**config.mk**
```make
export PLATFORM = asap7
export DESIGN_NAME = j_i2stx
export DESIGN_NICKNAME = d
export VERILOG_FILES = /design/src/rtl/j_i2stx.sv
export SDC_FILE = /design/constraint.sdc
export NUM_CORES = 1
export LEC_CHECK = 0
export ABC_AREA = 1
export BUFFER_PORTS_ARGS = -buffer_cell BUFx2_ASAP7_75t_R
export CORE_MARGIN = 2
export CORE_UTILIZATION = 55
export CORNER = BC
export CTS_BUF_LIST = BUFx8_ASAP7_75t_R
export CTS_CLUSTER_DIAMETER = 40
export DETAILED_ROUTE_END_ITERATION = 6
export HOLD_SLACK_MARGIN = 2.0
export MAX_ROUTING_LAYER = M5
export PLACE_DENSITY = 0.79
export SLEW_MARGIN = 20
export SYNTH_ARGS = -nofsm -noshare
export SYNTH_HDL_FRONTEND = slang
export SYNTH_SLANG_ARGS = --single-unit
```
**constraint.sdc**
```tcl
# times in ps, capacitances in fF
create_clock -name clk -period 225 [get_ports clk]
set_clock_uncertainty 20 [all_clocks]
set_input_delay 45 -clock clk [delete_from_list [all_inputs] [get_ports clk]]
set_output_delay 45 -clock clk [all_outputs]
set_load 5 [all_outputs]
```
**src/rtl/j_i2stx.sv**
```systemverilog
// j_i2stx: I2S serial audio transmitter with double-buffered L/R holding registers.
// Define J_I2STX_UNDR_EN to enable the sticky underrun flag (undr / undr_clr).
module j_i2stx #(
   parameter int WIDTH = 16
) (
   input  logic             clk,
   input  logic             resl,
   input  logic             en,
   input  logic [7:0]       div,
   input  logic [WIDTH-1:0] ldata,
   input  logic             lwr,
   input  logic [WIDTH-1:0] rdata,
   input  logic             rwr,
   input  logic             undr_clr,
   output logic             sck,
   output logic             ws,
   output logic             sdo,
   output logic             irq,
   output logic             undr
);

   localparam int BCW = $clog2(2*WIDTH);
   localparam logic [BCW-1:0] BC_LAST = BCW'(2*WIDTH-1);
   localparam logic [BCW-1:0] BC_HALF = BCW'(WIDTH);
   localparam logic [BCW-1:0] BC_WS0  = BCW'(WIDTH-1);
   localparam logic [BCW-1:0] BC_WS1  = BCW'(2*WIDTH-2);

   logic [7:0]       r_pc;
   logic             r_sck;
   logic             r_ws;
   logic             r_sdo;
   logic             r_irq;
   logic [BCW-1:0]   r_bc;
   logic [WIDTH-1:0] r_hl;
   logic [WIDTH-1:0] r_hr;
   logic             r_vl;
   logic             r_vr;
   logic [WIDTH-1:0] r_fl;
   logic [WIDTH-1:0] r_fr;
   logic [WIDTH-1:0] r_sr;

   logic             w_tick;
   logic             w_fall;
   logic             w_start;
   logic             w_xfer;
   logic             w_fail;
   logic [BCW-1:0]   w_bc_nx;
   logic [WIDTH-1:0] w_sr_nx;

   assign w_tick  = en && (r_pc >= div);
   assign w_fall  = w_tick && r_sck;
   assign w_bc_nx = (r_bc == BC_LAST) ? '0 : r_bc + 1'b1;
   assign w_start = w_fall && (w_bc_nx == '0);
   assign w_xfer  = w_start && r_vl && r_vr;
   assign w_fail  = w_start && !(r_vl && r_vr);

   // A failed transfer reloads the previous left sample so the frame repeats
   always_comb begin
      w_sr_nx = {r_sr[WIDTH-2:0], 1'b0};
      if (w_bc_nx == '0)
         w_sr_nx = (r_vl && r_vr) ? r_hl : r_fl;
      else if (w_bc_nx == BC_HALF)
         w_sr_nx = r_fr;
   end

   always_ff @(posedge clk) begin
      if (!resl) begin
         r_pc  <= '0;
         r_sck <= 1'b0;
         r_ws  <= 1'b0;
         r_sdo <= 1'b0;
         r_irq <= 1'b0;
         r_bc  <= BC_LAST;
         r_hl  <= '0;
         r_hr  <= '0;
         r_vl  <= 1'b0;
         r_vr  <= 1'b0;
         r_fl  <= '0;
         r_fr  <= '0;
         r_sr  <= '0;
      end else begin
         r_irq <= w_xfer;
         if (!en) begin
            r_pc  <= '0;
            r_sck <= 1'b0;
            r_ws  <= 1'b0;
            r_sdo <= 1'b0;
            r_bc  <= BC_LAST;
         end else if (w_tick) begin
            r_pc  <= '0;
            r_sck <= ~r_sck;
            if (r_sck) begin
               r_bc  <= w_bc_nx;
               r_sr  <= w_sr_nx;
               r_sdo <= w_sr_nx[WIDTH-1];
               r_ws  <= (w_bc_nx >= BC_WS0) && (w_bc_nx <= BC_WS1);
            end
         end else begin
            r_pc <= r_pc + 8'd1;
         end
         if (w_xfer) begin
            r_fl <= r_hl;
            r_fr <= r_hr;
            r_vl <= 1'b0;
            r_vr <= 1'b0;
         end
         // Writes land after the transfer has taken the old contents
         if (lwr) begin
            r_hl <= ldata;
            r_vl <= 1'b1;
         end
         if (rwr) begin
            r_hr <= rdata;
            r_vr <= 1'b1;
         end
      end
   end

`ifdef J_I2STX_UNDR_EN
   logic r_undr;

   always_ff @(posedge clk) begin
      if (!resl)
         r_undr <= 1'b0;
      else if (w_fail)
         r_undr <= 1'b1;
      else if (undr_clr)
         r_undr <= 1'b0;
   end

   assign undr = r_undr;
`else
   logic w_unused;

   assign w_unused = w_fail | undr_clr;
   assign undr     = 1'b0;
`endif

   assign sck = r_sck;
   assign ws  = r_ws;
   assign sdo = r_sdo;
   assign irq = r_irq;

endmodule

```
==> flow_metrics.py, run 1 <==
metrics = {
    "outcome": {
        "status": "finished, violations left",
        "violations": "setup timing",
    },
    "yosys": {
        "ys_types": 30,
        "syn_inst": 565,
        "syn_nets": 611,
        "synth-seq-area-share_pct": 39.2,
        "syn_area_um2": 72.9,
        "yosys_warnings": 1,
        "synth_seq_cells": 98,
        "synth.avg_cell_area_um2": 0.129,
    },
    "worst_setup_path": {
        "cp.arrival_ps": 243,
        "path_delay_family": "simple AND/OR/NAND/NOR gates",
        "path_buf_inv": 1,
        "slowest_stage": "DFFHQNx1",
        "cp_max_fo": 14,
        "slowest_delay_ps": 47,
        "required_ps": 238,
        "crit_top_cell": "NOR2x1",
        "worstSetupPathType": "reg2reg",
        "cp_cell_sequence": "XOR2x1 > NAND2x1 > NOR2x1 > OAI21x1 > AOI21x1 > NAND3x2 > BUFx6f > AND2x2 > NOR2x1",
        "start_kind": "register",
        "worstSetupEndpointType": "register",
    },
    "final_layout": {
        "area_growth_pct": 17.1,
        "antenna_cells": 0,
        "fill_cells": 657,
        "drive_gt1_share_pct": 41.6,
        "layout_commonest_cell": "DFFHQNx1",
        "nets": 717,
        "final_cell_mix": "DFFHQNx1, INVx1, BUFx2",
        "instances_no_fill": 760,
    },
    "sta": {
        "hold_slack_ps": 4.78,
        "tns_ps": -132,
        "setup_violations": 54,
        "layout_setup_ws_ps": -5.04,
        "fmax_ghz": 4.35,
        "slew_violations": 0,
        "min_period_ps": 230,
        "rsz0062_at_grt": "yes",
        "finalCritPeriodShare_pct": 102,
        "hold_viol_final": 0,
        "worst_pin_slew_ps": 88.3,
        "relSlewSlack_pct": 72.4,
    },
    "route": {
        "wire_per_inst_um": 1.66,
        "detail-route-antenna-nets": 0,
        "vias": 4777,
        "drcViolationCount": 0,
        "via_per_inst": 6.29,
        "wirelength_um": 1260,
        "drt_first_pass_iters": 3,
        "first_iter_violations": 100,
    },
    "placed_design": {
        "gp_routability_congestion": 0.605,
        "numPortBuffers": 48,
        "dp_slack_ps": -28.4,
        "dp_cells": 700,
        "hpwl_um": 922,
    },
    "grt": {
        "track_usage_pct": 8.59,
        "grt_pass1_wl_um": 2130,
        "grt_max_degree": 30,
        "grt_overflow": 0,
        "grt_pass1_vias": 4735,
    },
    "power": {
        "powerDensity_nw_per_um2": 15100,
        "p_leak_nw": 55.7,
        "peakVddDrop_v": 0.00561,
    },
    "clock_tree": {
        "ctsRootBufferMaster": "BUFx8",
        "cts_tree": "done",
        "clock_latency_ps": 42,
        "clkSinkCount": 98,
        "clk_path_buf_depth": 2,
        "cts_htree_levels": 3,
        "clk_pin_slew_ps": 14,
        "cts_inserted_buffers": 9,
    },
    "floorplanning": {
        "die_y_um": 15.5,
        "design.die.area_um2": 241,
        "die_w_um": 15.5,
        "ioPinCount": 51,
        "rows": 42,
        "core_um2": 130,
        "start_util_pct": 56.2,
    },
    "hold_path": {
        "hold_path_class": "in2reg",
    },
    "job": {
        "drv_cap": 0,
    },
}
[stage by stage]
| step | instance area, µm² | power (mW) | util (%) |
|---|---|---|---|
| 5_1_grt | 85.4 | 1.32 | 65.7 |
| 6_report | 85.4 | 1.29 | 65.7 |
| 3_5_place_dp | 79.0 | 0.843 | 60.9 |
| 2_1_floorplan | 72.9 | 0.814 | - |
| 4_1_cts | 84.7 | 1.29 | 65.2 |
| 3_3_place_gp | 79.0 | 0.841 | 60.9 |
[power by group]
part           internal [mW]  leakage, nW  switching, mW
Clock                  0.216         1.88          0.239
Sequential             0.672         15.8        0.00535
Combinational         0.0748         38.0         0.0815
Total                  0.963         55.7          0.326
[Yosys cell counts]
cell type	n	area share (%)
BUFx12f	3	1.1
NOR2x2	18	3.6
AND2x2	38	4.6
NAND3x2	1	0.40
BUFx3	4	0.48
INVx2	1	0.080
MAJx2	2	0.36
NAND3x1	4	0.88
OAI21x1	57	9.1
DFFHQNx1	98	39
AND3x1	10	1.2
AO21x1	19	2.3
XOR2x2	7	1.5
AOI22x1	2	0.40
BUFx4	1	0.14
AO22x1	6	1.1
BUFx6f	4	0.80
AO221x1	8	1.6
NOR2x1	41	4.9
OA21x2	64	9.0
INVx1	82	4.9
XOR2x1	3	0.72
NAND2x2	3	0.60
BUFx5	1	0.16
OR2x2	2	0.24
AND4x1	2	0.28
TIELOx1	1	0.060
AOI21x1	20	3.2
NAND2x1	43	5.2
BUFx2	20	2.0
[path summary, 6_finish.rpt]
check / end / slack [ps] / from / depth (start not counted)
max reg2reg: r_fr[6] / -5 / r_pc[7] / 9
min reg2reg: ws / 16 / ws / 1
max: r_fr[6] / -5 / r_pc[7] / 9
min: r_sr[12] / 5 / resl / 3
[worst reg2reg max path: stages (launching register included)]
cell      delay (ps)
DFFHQNx1          47
XOR2x1            20
NAND2x1           10
NOR2x1            11
OAI21x1           12
AOI21x1           22
NAND3x2           25
BUFx6f            26
AND2x2            21
NOR2x1             8
[layout make-up]
type / instances / area, µm² / area share, %
Timing Repair Buffer: 128 / 10.9 / 12.8
Clock inverter: 6 / 0.496 / 0.581
Sequential cell: 98 / 28.6 / 33.5
Clock buffer: 10 / 1.75 / 2.05
Inverter: 83 / 3.67 / 4.30
Tap cell: 84 / 2.45 / 2.87
Multi-Input combinational cell: 350 / 37.4 / 43.9
Tie cell: 1 / 0.0437 / 0.0512
[logic make-up after synthesis]
kind of cell	synth area share, %
other cells	0.0600
buf+inv	9.66
compound gates	26.6
xor+xnor	2.26
fa+ha+maj	0.360
simple gates	21.8
flops	39.2
[routing by layer]
layer / track usage, % / vias up / wire (µm)
M1: - / 2006 / -
M2: 14.1 / 2580 / 491
M3: 13.3 / 148 / 640
M4: 2.11 / 43 / 77
M5: 2.54 / 0 / 51
M6: - / 0 / 0
M7: - / - / 0
[registers in the layout, summed over array words and instances, names as in the netlist]
signal and flops:
r_fl 16, r_fr 16, r_hl 16, r_hr 16, r_sr 15, r_pc 8
r_bc 5, irq 1, r_vl 1, r_vr 1, sck 1, sdo 1
ws 1
[timing repair]
action / CTS / global route
cloned: 3 / 2
hold buffers: 32 / 0
setup buffers: 5 / 2
endpoints found under the setup margin: 50 / 57
endpoints found under the hold margin: 32 / 0
resized for setup: 17 / 10
pin swaps: 9 / 12
Power figures use the tool's default switching activity.
==> run 2, diff against run 1 <==
--- a/config.mk
+++ b/config.mk
@@ -5,7 +5,7 @@
 export SDC_FILE = /design/constraint.sdc
 export NUM_CORES = 1
 export LEC_CHECK = 0
-export ABC_AREA = 1
+export ABC_AREA = 0
 export BUFFER_PORTS_ARGS = -buffer_cell BUFx2_ASAP7_75t_R
 export CORE_MARGIN = 2
 export CORE_UTILIZATION = 55
@@ -15,7 +15,7 @@
 export DETAILED_ROUTE_END_ITERATION = 6
 export HOLD_SLACK_MARGIN = 2.0
 export MAX_ROUTING_LAYER = M5
-export PLACE_DENSITY = 0.79
+export PLACE_DENSITY = 0.8
 export SLEW_MARGIN = 20
 export SYNTH_ARGS = -nofsm -noshare
 export SYNTH_HDL_FRONTEND = slang
==> constraint.sdc (replaced) <==
# times in ps, capacitances in fF
create_clock -name clk -period 225 [get_ports clk]
set_clock_uncertainty 20 [all_clocks]
set_input_delay 45 -clock clk [delete_from_list [all_inputs] [get_ports clk]]
set_output_delay 45 -clock clk [all_outputs]
set_load 0.5 [all_outputs]
==> flow_metrics.py, run 2 <==
metrics = {
    "outcome": {
        "status": "finished, violations left",
        "violations": "setup timing",
    },
    "clock_tree": {
        "ctsRootBufferMaster": "BUFx8",
        "cts_inserted_buffers": 9,
        "clkSinkCount": 98,
        "cts_tree": "done",
        "cts_htree_levels": 3,
        "clk_pin_slew_ps": 15,
        "clock_latency_ps": 43,
        "clk_path_buf_depth": 2,
    },
    "yosys": {
        "yosysTopAreaCell": "DFFHQNx1",
        "synth-seq-area-share_pct": 43.2,
        "syn_area_um2": 66.1,
        "synth.area.top_cells": "DFFHQNx1, OA211x2, NAND2x1",
        "async_flop_share_pct": 0,
        "ys.flop_type": "DFFHQNx1",
        "syn_inst": 491,
        "synth.avg_cell_area_um2": 0.135,
        "yosys_warnings": 1,
        "synth_common_cells": "DFFHQNx1, NAND2x1, OA211x2, OA21x2, INVx1",
        "synth.most_common_cell": "DFFHQNx1",
        "ys_types": 29,
        "synth_seq_cells": 98,
        "syn_nets": 537,
        "synth.top_cell.area_share_pct": 43.2,
    },
    "sta": {
        "setup_violations": 55,
        "layout_setup_ws_ps": -21.3,
        "min_period_ps": 246,
        "relSlewSlack_pct": 81.9,
        "finalCritPeriodShare_pct": 109,
        "rsz0062_at_grt": "yes",
        "tns_ps": -733,
        "slew_violations": 0,
        "hold_viol_final": 0,
        "worst_pin_slew_ps": 57.9,
        "fmax_ghz": 4.06,
        "hold_slack_ps": 9.80,
    },
    "power": {
        "p_leak_nw": 56.8,
        "peakVddDrop_v": 0.00830,
        "powerDensity_nw_per_um2": 16400,
    },
    "placed_design": {
        "numPortBuffers": 48,
        "hpwl_um": 844,
        "dp_cells": 622,
        "gp_routability_congestion": 0.602,
    },
    "worst_setup_path": {
        "rr_startpoint": "r_pc[4]",
        "cp_max_fo": 10,
        "worstSetupPathType": "reg2reg",
        "endpoint": "r_fr[9]",
        "reg2reg_to": "r_fr[9]",
        "r2r_setup_slack_ps": -21,
        "required_ps": 245,
        "worstRegToRegCells": 8,
        "cp-startpoint": "r_pc[4]",
        "worstSetupEndpointType": "register",
        "cp.arrival_ps": 266,
        "start_kind": "register",
    },
    "floorplanning": {
        "rows": 40,
        "start_util_pct": 56.1,
        "design.die.area_um2": 224,
        "die_w_um": 15.0,
        "ioPinCount": 51,
        "die_y_um": 15.0,
        "core_um2": 118,
    },
    "route": {
        "wl_m2_um": 478,
        "via_per_inst": 6.87,
        "wl_m3_um": 651,
        "drcViolationCount": 0,
        "first_iter_violations": 136,
        "wire_per_inst_um": 1.84,
        "vias": 4720,
        "drt_first_pass_iters": 4,
        "detail-route-antenna-nets": 0,
        "wirelength_um": 1270,
        "m4_length_um": 82,
    },
    "grt": {
        "track_usage_pct": 8.76,
        "grt_pass1_wl_um": 2040,
        "grt_overflow": 0,
        "grt_pass1_vias": 4502,
        "grt_max_degree": 36,
    },
    "final_layout": {
        "antenna_cells": 0,
        "layout_commonest_cell": "DFFHQNx1",
        "instances_no_fill": 687,
        "final_cell_mix": "DFFHQNx1, BUFx2, NAND2x1",
        "final_util_pct": 67.8,
        "drive_gt1_share_pct": 50.6,
        "fill_cells": 542,
        "area_growth_pct": 20.9,
        "nets": 648,
    },
    "job": {
        "drv_cap": 0,
    },
    "hold_path": {
        "hold_path_class": "in2reg",
    },
}
==> run 2: per-layer routing <==
metal	vias up	track usage (%)	share of wire, %
M1	1903	-	-
M2	2586	14.2	38
M3	188	13.9	51
M4	43	1.87	6.5
M5	0	2.73	4.3
M6	0	-	0
M7	-	-	0
==> run 2: repair_timing <==
action | in CTS | in global routing
resized for setup | 16 | 3
hold endpoints to repair | 28 | 6
hold buffers | 28 | 6
endpoints found under the setup margin | 57 | 56
cloned | 6 | 0
pin swaps | 8 | 1
setup buffers | 8 | 1
==> run 2: kinds of logic (layout without fill, tap and decap cells) <==
kind of cell             count (synthesis)  after routing  share of synthesized area (%)
flip-flops                              98             98                           43.2
buffers and inverters                   74            189                           7.19
adder cells (fa/ha/maj)                  1              1                          0.198
AO/OA/AOI/OAI                          159            160                           27.2
AND/OR/NAND/NOR                        150            150                           20.2
other                                    1              1                         0.0662
XOR/XNOR                                 8              8                           1.98
==> run 2: layout make-up <==
class	instances	area (µm²)	area share [%]
Sequential cell	98	28.6	35.8
Multi-Input combinational cell	319	33.2	41.5
Tie cell	1	0.0437	0.0547
Timing Repair Buffer	134	11.5	14.4
Clock inverter	3	0.248	0.310
Tap cell	80	2.33	2.92
Clock buffer	13	2.27	2.85
Inverter	39	1.71	2.13
==> run 2: critical path: stages, from the launching register on <==
cell and delay (ps):
DFFHQNx2 48, XNOR2x1 18, OR5x1 38, OR5x1 32, OAI22x1 16, BUFx6f 19, BUFx6f 18, NAND2x1 7
OA211x2 25
==> run 2: how the worst min path moves through the flow <==
stage             start       to  slack (ps)  depth (start not counted)
2_1_floorplan       sdo      sdo          21                          2
3_3_place_gp         ws       ws          22                          2
3_5_place_dp        sdo      sdo          22                          2
4_1_cts        ldata[1]  r_hl[1]           2                          2
5_1_grt             rwr     r_vr           9                          3
6_report            rwr     r_vr          10                          3
==> run 2: report_power, final <==
part / switching (mW) / internal, mW / total [mW] / leakage [nW]
clock: 0.231 / 0.268 / 0.499 / 2.16
sequential: 0.0172 / 0.672 / 0.689 / 15.9
combinational: 0.0514 / 0.0745 / 0.126 / 38.8
==> run 2: metrics by stage <==
step,worst slack [ps],power [mW],area [µm²]
global route,-27.5,1.34,79.9
CTS,-20.0,1.31,79.2
finish,-21.3,1.31,79.9
global placement,-36.3,0.821,72.8
floorplan,-22.4,0.791,66.4
detailed placement,-39.3,0.823,72.8
